File: src/rtl/branch_history_table.sv
// branch_history_table: 2-bit saturating-counter branch predictor with
// a zero-latency combinational lookup for the fetch PC, training from the
// resolved branch in ID/EX, and saturating branch/mispredict counters.
//
// Optional build macro: BHT_GSHARE_EN
//   undefined -> bimodal indexing, idx = pc[IDX_BITS+1:2]
//   defined   -> gshare indexing, idx ^ global history; adds pred_ghr/upd_ghr
module branch_history_table #(
    parameter int unsigned IDX_BITS   = 6,
    parameter logic [1:0]  INIT_STATE = 2'b01,
    parameter int unsigned CNT_BITS   = 16,
    parameter int unsigned GHR_BITS   = 6
) (
    input  logic                clk,
    input  logic                reset,
    input  logic [31:0]         pc_if,
    output logic [1:0]          state,
    input  logic                stall,
    input  logic                upd_valid,
    input  logic [31:0]         upd_pc,
    input  logic                outcome,
`ifdef BHT_GSHARE_EN
    output logic [GHR_BITS-1:0] pred_ghr,
    input  logic [GHR_BITS-1:0] upd_ghr,
`endif
    output logic                mispredict,
    output logic [CNT_BITS-1:0] br_count,
    output logic [CNT_BITS-1:0] mispred_count
);

    localparam int unsigned ENTRIES = 1 << IDX_BITS;

    logic [1:0]          bht [ENTRIES];
    logic [IDX_BITS-1:0] rd_idx;
    logic [IDX_BITS-1:0] upd_idx;
    logic                accept;
    logic [1:0]          ctr_cur;
    logic [1:0]          ctr_next;

    // PC bits outside the index field carry no prediction information.
    logic unused_pc_bits;
    assign unused_pc_bits = ^{pc_if[31:IDX_BITS+2], pc_if[1:0],
                              upd_pc[31:IDX_BITS+2], upd_pc[1:0]};

`ifdef BHT_GSHARE_EN
    logic [GHR_BITS-1:0] ghr;

    // History is folded into the low index bits; the update side uses the
    // snapshot taken at prediction time so training hits the same entry.
    assign rd_idx   = pc_if[IDX_BITS+1:2]  ^ IDX_BITS'(ghr);
    assign upd_idx  = upd_pc[IDX_BITS+1:2] ^ IDX_BITS'(upd_ghr);
    assign pred_ghr = ghr;

    // Global history shifts in every accepted branch outcome.
    always_ff @(posedge clk or negedge reset) begin
        if (!reset) begin
            ghr <= '0;
        end else if (accept) begin
            ghr <= {ghr[GHR_BITS-2:0], outcome};
        end
    end
`else
    logic [GHR_BITS-1:0] unused_ghr_width;
    assign unused_ghr_width = '0;

    assign rd_idx  = pc_if[IDX_BITS+1:2];
    assign upd_idx = upd_pc[IDX_BITS+1:2];
`endif

    assign accept = upd_valid & ~stall;

    // Lookup is purely combinational; an update in the same cycle only
    // becomes visible after the clock edge (no bypass).
    assign state   = bht[rd_idx];
    assign ctr_cur = bht[upd_idx];

    // Saturating increment/decrement of the counter being trained.
    always_comb begin
        ctr_next = ctr_cur;
        if (outcome) begin
            if (ctr_cur != 2'b11) ctr_next = ctr_cur + 2'd1;
        end else begin
            if (ctr_cur != 2'b00) ctr_next = ctr_cur - 2'd1;
        end
    end

    assign mispredict = accept & (ctr_cur[1] != outcome);

    // Counter table: whole table returns to INIT_STATE on reset.
    always_ff @(posedge clk or negedge reset) begin
        if (!reset) begin
            for (int i = 0; i < ENTRIES; i++) begin
                bht[i] <= INIT_STATE;
            end
        end else if (accept) begin
            bht[upd_idx] <= ctr_next;
        end
    end

    // Perf counters stick at all-ones rather than wrapping.
    always_ff @(posedge clk or negedge reset) begin
        if (!reset) begin
            br_count      <= '0;
            mispred_count <= '0;
        end else begin
            if (accept && (br_count != '1)) begin
                br_count <= br_count + CNT_BITS'(1);
            end
            if (mispredict && (mispred_count != '1)) begin
                mispred_count <= mispred_count + CNT_BITS'(1);
            end
        end
    end

endmodule

File: config.mk
export PLATFORM = ihp-sg13g2
export DESIGN_NAME = branch_history_table
export DESIGN_NICKNAME = d
export VERILOG_FILES = /design/src/rtl/branch_history_table.sv
export SDC_FILE = /design/constraint.sdc
export NUM_CORES = 1
export LEC_CHECK = 0
export BUFFER_PORTS_ARGS = -buffer_cell sg13g2_buf_4
export CORE_UTILIZATION = 60
export DETAILED_ROUTE_END_ITERATION = 6
export PLACE_DENSITY = 0.83
export SYNTH_ARGS = -nofsm -noshare
export SYNTH_HDL_FRONTEND = slang
export SYNTH_SLANG_ARGS = --single-unit
File: constraint.sdc
create_clock -name clk -period 3.1 [get_ports clk]
set_input_delay 0.62 -clock clk [delete_from_list [all_inputs] [get_ports clk]]
set_output_delay 0.62 -clock clk [all_outputs]
set_load 0.03 [all_outputs]
File: ihp-sg13g2_excerpts/config.mk
# Excerpt of ihp-sg13g2/config.mk
# A value set with ?= is a default, which the design's own settings replace.
export DONT_USE_CELLS += \
sg13g2_lgcp_1 \
sg13g2_sighold \
sg13g2_slgcp_1 \
sg13g2_dfrbp_2
export CORE_MARGIN ?= 17.5
export PLACE_DENSITY ?= 0.65
export MIN_ROUTING_LAYER    ?= Metal2
export MAX_ROUTING_LAYER    ?= Metal5
File: ihp-sg13g2_excerpts/tech.lef
# Excerpt of ihp-sg13g2/lef/sg13g2_tech.lef
LAYER Metal2
  TYPE ROUTING ;
  DIRECTION VERTICAL ;
  PITCH 0.48 ;
  WIDTH 0.20 ;
END Metal2
LAYER Metal3
  TYPE ROUTING ;
  DIRECTION HORIZONTAL ;
  PITCH 0.42 ;
  WIDTH 0.20 ;
END Metal3
LAYER Metal4
  TYPE ROUTING ;
  DIRECTION VERTICAL ;
  PITCH 0.48 ;
  WIDTH 0.20 ;
END Metal4
LAYER Metal5
  TYPE ROUTING ;
  DIRECTION HORIZONTAL ;
  PITCH 0.42 ;
  WIDTH 0.20 ;
END Metal5
# Excerpt of ihp-sg13g2/lef/sg13g2_stdcell.lef
SITE CoreSite
  CLASS CORE ;
  SIZE 0.48 BY 3.78 ;
END CoreSite
File: ihp-sg13g2_excerpts/setRC.tcl
# Excerpt of ihp-sg13g2/setRC.tcl
# kohm/um and pF/um, for estimates until the routed wires are extracted.
set_layer_rc -layer Metal2 -resistance 2.53519E-03 -capacitance 1.69121E-04
set_layer_rc -layer Metal3 -resistance 1.54329E-03 -capacitance 1.82832E-04
set_layer_rc -layer Metal4 -resistance 6.31424E-04 -capacitance 1.66454E-04
set_layer_rc -layer Metal5 -resistance 6.84051E-04 -capacitance 8.57431E-05
set_wire_rc -signal -resistance 2.07259E-03 -capacitance 1.73072E-04
set_wire_rc -clock -resistance 2.48603E-03 -capacitance 1.44812E-04
File: ihp-sg13g2_excerpts/cells.lib
/* An excerpt, not the whole library; the values are those that the flow read. It holds, for a
   selection of cell families, the type with the most total area after synthesis. It also covers
   part of the worst setup path after synthesis. Some of that path's arcs have their delay table,
   with only the index points near the path's slews and loads. Where several tables fit an arc's
   edges, the slowest sets its delay; tables that set no delay on this path are left out. Further
   tables are examples, with their first few index points only. Everything else is left out. */
/* ihp-sg13g2/lib/sg13g2_stdcell_typ_1p20V_25C.lib */
library (sg13g2_stdcell_typ_1p20V_25C) {
  delay_model : table_lookup;
  capacitive_load_unit (1,pf);
  leakage_power_unit : "1pW";
  time_unit : "1ns";
  voltage_unit : "1V";
  nom_temperature : 25;
  nom_voltage : 1.2;
  operating_conditions (sg13g2_stdcell_typ_1p20V_25C) {
    process : 1;
    temperature : 25;
    voltage : 1.2;
  }
  power_lut_template (POWER_7x7ds1) {
    variable_1 : input_transition_time;
    variable_2 : total_output_net_capacitance;
  }
  lu_table_template (TIMING_DELAY_7x7ds1) {
    variable_1 : input_net_transition;
    variable_2 : total_output_net_capacitance;
  }
  power_lut_template (passive_POWER_7x1ds1) {
    variable_1 : input_transition_time;
  }
  cell (sg13g2_a221oi_1) {
    area : 14.5152;
    pin (Y) {
      direction : "output";
      function : "!((A1*A2)+(B1*B2)+C1)";
      timing () {
        related_pin : "B1";
        timing_sense : negative_unate;
        timing_type : combinational;
        when : "(A1 * !A2 * B2 * !C1)";
        cell_rise (TIMING_DELAY_7x7ds1) {
          index_1 ("0.0186, 0.0966");
          index_2 ("0.001, 0.0234");
          values ( \
            "0.0954356, 0.296232", \
            "0.122105, 0.32595" \
          );
        }
      }
    }
    pin (A1) {
      direction : "input";
      capacitance : 0.00296655;
    }
    pin (A2) {
      direction : "input";
      capacitance : 0.00300247;
    }
    pin (B1) {
      direction : "input";
      capacitance : 0.00292453;
    }
    pin (B2) {
      direction : "input";
      capacitance : 0.00302059;
    }
    pin (C1) {
      direction : "input";
      capacitance : 0.0028559;
    }
  }
  cell (sg13g2_a22oi_1) {
    area : 10.8486;
    cell_leakage_power : 138.865;
    pin (Y) {
      direction : "output";
      function : "!((A1*A2)+(B1*B2))";
    }
    pin (A1) {
      direction : "input";
      capacitance : 0.00310361;
    }
    pin (A2) {
      direction : "input";
      capacitance : 0.00309569;
    }
    pin (B1) {
      direction : "input";
      capacitance : 0.00303787;
    }
    pin (B2) {
      direction : "input";
      capacitance : 0.00301539;
    }
  }
  cell (sg13g2_and3_1) {
    area : 12.7008;
    pin (X) {
      direction : "output";
      function : "(A*B*C)";
      timing () {
        related_pin : "C";
        timing_sense : positive_unate;
        timing_type : combinational;
        cell_rise (TIMING_DELAY_7x7ds1) {
          index_1 ("0.0186, 0.0966");
          index_2 ("0.001, 0.0234");
          values ( \
            "0.102966, 0.178324", \
            "0.132, 0.208011" \
          );
        }
      }
    }
    pin (A) {
      direction : "input";
      capacitance : 0.00253572;
    }
    pin (B) {
      direction : "input";
      capacitance : 0.00251441;
    }
    pin (C) {
      direction : "input";
      capacitance : 0.00252248;
    }
  }
  cell (sg13g2_buf_4) {
    area : 14.5152;
    pin (X) {
      direction : "output";
      function : "A";
      timing () {
        related_pin : "A";
        timing_sense : positive_unate;
        timing_type : combinational;
        cell_rise (TIMING_DELAY_7x7ds1) {
          index_1 ("0.0186, 0.0966, 0.174");
          index_2 ("0.001, 0.0936");
          values ( \
            "0.0708627, 0.146472", \
            "0.112562, 0.189354", \
            "0.142069, 0.221334" \
          );
        }
      }
    }
    pin (A) {
      direction : "input";
      capacitance : 0.00370215;
    }
  }
  cell (sg13g2_dfrbpq_1) {
    area : 48.9888;
    cell_leakage_power : 510.516;
    pin (Q) {
      direction : "output";
      function : "IQ";
    }
    pin (CLK) {
      direction : "input";
      capacitance : 0.00276968;
      internal_power () {
        rise_power (passive_POWER_7x1ds1) {
          index_1 ("0.0186, 0.0966, 0.174");
          values ( \
            "0.0110468, 0.0106605, 0.0106869" \
          );
        }
      }
    }
    pin (D) {
      direction : "input";
      capacitance : 0.00141962;
    }
    pin (RESET_B) {
      direction : "input";
      capacitance : 0.00508666;
    }
    ff (IQ,IQN) {
      clear : "RESET_B'";
      clocked_on : "CLK";
      next_state : "D";
    }
  }
  cell (sg13g2_inv_1) {
    area : 5.4432;
    cell_leakage_power : 63.0032;
    pin (Y) {
      direction : "output";
      function : "!(A)";
    }
    pin (A) {
      direction : "input";
      capacitance : 0.00286745;
    }
  }
  cell (sg13g2_mux2_1) {
    area : 18.144;
    pin (X) {
      direction : "output";
      function : "(!S*A0)+(S*A1)";
      timing () {
        related_pin : "S";
        timing_sense : negative_unate;
        timing_type : combinational;
        when : "(A0 * !A1)";
        cell_fall (TIMING_DELAY_7x7ds1) {
          index_1 ("0.0186, 0.0966");
          index_2 ("0.001, 0.0234, 0.039");
          values ( \
            "0.138607, 0.204684, 0.240811", \
            "0.171992, 0.237997, 0.274246" \
          );
        }
      }
    }
    pin (A0) {
      direction : "input";
      capacitance : 0.00278055;
    }
    pin (A1) {
      direction : "input";
      capacitance : 0.00288461;
    }
    pin (S) {
      direction : "input";
      capacitance : 0.00505031;
    }
  }
  cell (sg13g2_mux4_1) {
    area : 38.1024;
    cell_leakage_power : 464.975;
    pin (X) {
      direction : "output";
      function : "(A0*(!S0*!S1))+(A1*(S0*!S1))+(A2*(!S0*S1))+(A3*(S0*S1))";
      internal_power () {
        related_pin : "S1";
        rise_power (POWER_7x7ds1) {
          index_1 ("0.0186, 0.0966");
          index_2 ("0.001, 0.0234");
          values ( \
            "0.00743647, 0.00773567", \
            "0.00772987, 0.00809227" \
          );
        }
      }
    }
    pin (A0) {
      direction : "input";
      capacitance : 0.0027824;
    }
    pin (A1) {
      direction : "input";
      capacitance : 0.00275974;
    }
    pin (A2) {
      direction : "input";
      capacitance : 0.00278105;
    }
    pin (A3) {
      direction : "input";
      capacitance : 0.00284281;
    }
    pin (S0) {
      direction : "input";
      capacitance : 0.00824878;
    }
    pin (S1) {
      direction : "input";
      capacitance : 0.00501805;
    }
  }
  cell (sg13g2_o21ai_1) {
    area : 9.072;
    pin (Y) {
      direction : "output";
      function : "!((A1+A2)*B1)";
      timing () {
        related_pin : "A1";
        timing_sense : negative_unate;
        timing_type : combinational;
        cell_rise (TIMING_DELAY_7x7ds1) {
          index_1 ("0.0186, 0.0966, 0.174");
          index_2 ("0.001, 0.0234, 0.039");
          values ( \
            "0.0668415, 0.223627, 0.330984", \
            "0.0953483, 0.256032, 0.363672", \
            "0.113884, 0.283765, 0.391799" \
          );
        }
      }
    }
    pin (A1) {
      direction : "input";
      capacitance : 0.00337155;
    }
    pin (A2) {
      direction : "input";
      capacitance : 0.0033406;
    }
    pin (B1) {
      direction : "input";
      capacitance : 0.00320963;
    }
  }
  cell (sg13g2_xnor2_1) {
    area : 14.5152;
    pin (Y) {
      direction : "output";
      function : "!(A^B)";
      timing () {
        related_pin : "B";
        timing_sense : non_unate;
        timing_type : combinational;
        cell_fall (TIMING_DELAY_7x7ds1) {
          index_1 ("0.0966, 0.174");
          index_2 ("0.001, 0.0234");
          values ( \
            "0.0675306, 0.173567", \
            "0.0833229, 0.204682" \
          );
        }
      }
    }
    pin (A) {
      direction : "input";
      capacitance : 0.00562179;
    }
    pin (B) {
      direction : "input";
      capacitance : 0.00508831;
    }
  }
}
Use of the excerpt's cells after synthesis
- cells by type (cell type ; number ; total area (µm²)):
    dfrbpq_1 ; 160 ; 7838.2
    mux4_1 ; 53 ; 2019.4
    a22oi_1 ; 150 ; 1627.3
    inv_1 ; 135 ; 734.8
    mux2_1 ; 26 ; 471.7
    xnor2_1 ; 20 ; 290.3
    o21ai_1 ; 19 ; 172.4
    buf_4 ; 9 ; 130.6
    a221oi_1 ; 8 ; 116.1
    and3_1 ; 6 ; 76.2
    other types (25) ; 463 ; 4182.2
    all cells ; 1049 ; 17659.3

Worst setup path after synthesis, arc by arc
No wires, ideal clock.
- path kind: input to output
- arrival at the input port: 0.6200 ns
- arc by arc (cell type ; arc ; transitions ; input transition (ns) ; output load (pF) ; cell delay (ns)):
    buf_2 ; A to X ; rise to rise ; 0.0000 ; 0.0193 ; 0.0751
    buf_4 ; A to X ; rise to rise ; 0.0500 ; 0.0416 ; 0.1210
    mux2_1 ; S to X ; rise to fall ; 0.0586 ; 0.0029 ; 0.1614
    a221oi_1 ; B1 to Y ; fall to rise ; 0.0354 ; 0.0030 ; 0.1187
    a21oi_1 ; B1 to Y ; rise to fall ; 0.1081 ; 0.0033 ; 0.0539
    o21ai_1 ; A1 to Y ; fall to rise ; 0.0472 ; 0.0026 ; 0.0884
    and3_1 ; C to X ; rise to rise ; 0.0647 ; 0.0088 ; 0.1466
    and2_1 ; B to X ; rise to rise ; 0.0549 ; 0.0087 ; 0.1091
    buf_8 ; A to X ; rise to rise ; 0.0494 ; 0.0354 ; 0.0843
    buf_1 ; A to X ; rise to rise ; 0.0323 ; 0.0320 ; 0.1452
    xnor2_1 ; B to Y ; rise to fall ; 0.1383 ; 0.0028 ; 0.0855
    nor2_1 ; B to Y ; fall to rise ; 0.0447 ; 0.0300 ; 0.2178
- data arrival time: 2.0271 ns
- data required time: 2.4800 ns
- setup slack: 0.4529 ns

==> results.json <==
{
  "ctsHoldBuffers": 0,
  "fin_total_pwr_mw": 6.13,
  "fin_tns_setup_ns": 0,
  "final-setup-viol-count": 0,
  "crit_path_max_incr_delay_ns": 0.30,
  "leakage_nw": 727,
  "slew_violations": 0,
  "synthesis.area_mm2": 0.0177,
  "p_sw_mw": 1.28,
  "ys_types": 35,
  "status": "finished, violations left",
  "antenna_found_initial": 0,
  "area_delta_synth_final_pct": 13.1,
  "synth_area_leader_cell": "dfrbpq_1",
  "clk-insertion-delay-late_ns": 0.37,
  "swShare_pct": 20.9,
  "critPathRequiredTime_ns": 2.48,
  "fmax_ghz": 0.363,
  "synth_seq_cells": 160,
  "cts_setup_buffers": 0,
  "diodes": 0,
  "cp-end-kind": "output pin",
  "wirelength_mm": 38.0,
  "critPathBufInv": 3,
  "cts_max_level": 5,
  "synth_top_area_share_pct": 44.4,
  "synth_area_leaders": "dfrbpq_1 (44%), mux4_1 (11%), a22oi_1 (9.2%)",
  "drtPass1Iterations": 5,
  "core_area_mm2": 0.0291,
  "std_cell_rows": 45,
  "clock_skew_ns": 0.0128,
  "cp_max_fo": 8,
  "grt_start_max_net_pins": 17,
  "wl_per_cell_um": 32.0,
  "gr-total-overflow": 0,
  "ant_nets": 0,
  "comb_power_share_pct": 13.4,
  "crit_cells": 11,
  "criticalPathCategory": "in2out",
  "rsz0062_at_grt": "no",
  "critical_path.startpoint_type": "primary input",
  "slew_headroom_pct": 82.2,
  "grt_pass1_vias": 8421,
  "die_h_um": 207,
  "seqPwrFrac_pct": 50.6,
  "syn_avg_cell_area_um2": 16.8,
  "cpMostUsedCell": "buf_4",
  "holdPathStages": 1,
  "n_tap_cell": 0,
  "vias_per_cell": 7.34,
  "p_per_area_mw_per_mm2": 307,
  "initial_core_util_pct": 60.8,
  "ys_seq_area_share_pct": 44.4,
  "crit_family": "simple AND/OR/NAND/NOR gates",
  "fin_crit_ns": 2.76,
  "hp-class": "reg2reg",
  "drv_cap": 0,
  "finalCritPeriodShare_pct": 89.0,
  "cts_made_buffers": 49,
  "crit_arrival_ns": 2.14,
  "cts_tree": "built",
  "ys_warn_count": 1,
  "drt_iter0_markers": 834,
  "path_cells": "buf_4 -> buf_2 -> nor2b_1 -> a221oi_1 -> a21oi_1 -> o21ai_1 -> and3_1 -> and2_1 -> xnor2_1 -> nor2_1 -> buf_4",
  "synth_nets": 1118,
  "cp_slowest_cell": "nor2b_1",
  "ctsLongestPathBuffers": 3,
  "drive_gt1_share_pct": 11.4,
  "vdd_drop_max_mv": 7.47,
  "ios": 104,
  "num_vias": 8731,
  "clk_pin_slew_ns": 0.02,
  "p_int_mw": 4.85,
  "finalWeightedCongestion": 0.546,
  "yosysMostFrequentCell": "dfrbpq_1",
  "drv_fanout": 1,
  "remaining_drc_errors": 0,
  "final_nets": 1260,
  "grt_pass1_wl_mm": 58.8,
  "ctsRootBufferMaster": "buf_8",
  "dpl.hpwl_mm": 27.9,
  "synth_ff_type": "dfrbpq_1",
  "worst-slew-pin-transition_ns": 0.446,
  "cts_resized": 0,
  "netlist_top_cells_count": "dfrbpq_1 (160), a22oi_1 (150), inv_1 (135), nand2_1 (95), nor2_1 (78)",
  "grtUsageTotal_pct": 11.9,
  "hold_viol": 0,
  "violations": "max-fanout violations",
  "die_x_um": 207,
  "power_frac_clock_pct": 36.0,
  "synth_cells": 1049,
  "rr_worst_depth": 9,
  "io_buffers": 51,
  "cts_sinks": 160,
  "die_area_mm2": 0.0427
}
-- final timing paths --
kind | start | to | slack (ns)
max reg2reg | mispred_count[0] | mispred_count[9] | 0.98
min in group asynchronous | reset | mispred_count[5] | 0.48
min reg2reg | br_count[12] | br_count[12] | 0.29
max in group asynchronous | reset | bht[123] | 1.85
max | upd_pc[2] | mispredict | 0.34
min | br_count[12] | br_count[12] | 0.29
-- worst reg2reg max path, delay by kind of cell (launching register included) --
family	cells	stage delay, ns
xor gates and xnor gates	1	0.09
buffers and inverters	1	0.21
DFF	1	0.28
muxes	1	0.12
and+or+nand+nor	6	1.29
-- cell usage in the layout, fill, tap and decap left out, types with 29 or more instances in the layout --
cell type  instances
dfrbpq_1         160
a22oi_1          150
inv_1            135
buf_1            110
nand2_1           95
nor2_1            78
a21oi_1           77
mux4_1            53
buf_4             52
buf_8             34
nand3_1           29
-- stage by stage --
stage,util [%],setup slack [ns],hold WS (ns),instances,instance area (µm²)
detailed placement,63.5,0.255,0.286,1140,18500
CTS,68.7,0.393,0.293,1189,20000
global route,68.7,0.250,0.308,1189,20000
floorplan,-,0.453,0.282,1049,17700
global placement,63.5,0.296,0.286,1140,18500
finish,68.7,0.342,0.290,1189,20000
-- cell type report --
| class | instances | area [µm²] |
|---|---|---|
| Fill cell | 1265 | 9090 |
| Clock buffer | 49 | 1500 |
| Sequential cell | 160 | 7840 |
| Inverter | 137 | 749 |
| Multi-Input combinational cell | 662 | 8140 |
| Timing Repair Buffer | 181 | 1740 |
-- power groups by stage --
stage | registers (mW) | clock network, mW | logic (mW)
after floorplan | 3.12 | 0 | 0.513
after global placement | 3.11 | 0 | 0.787
after detailed placement | 3.12 | 0 | 0.801
after CTS | 3.10 | 2.21 | 0.812
after global routing | 3.12 | 2.31 | 0.880
final | 3.10 | 2.21 | 0.820
-- routing by layer --
metal | up-vias | share of wire [%] | routed length [µm] | global-route usage, %
Metal5 | - | 0.72 | 272 | 0.158
Metal4 | 16 | 8.1 | 3070 | 0.543
Metal3 | 476 | 44 | 16700 | 18.8
Metal2 | 4061 | 47 | 18000 | 29.4
Metal1 | 4178 | - | - | -
-- cells by family after synthesis --
logic type / synth area share (%)
AO/OA/AOI/OAI: 15.2
XOR/XNOR: 2.22
buffers and inverters: 9.53
flip-flops: 44.4
multiplexers: 14.1
AND/OR/NAND/NOR: 14.5
-- flip-flops by register name, indices dropped and copies added, names as in the netlist --
name	count
bht	128
mispred_count	16
br_count	16
No activity file was read; power rests on OpenSTA's default activity.
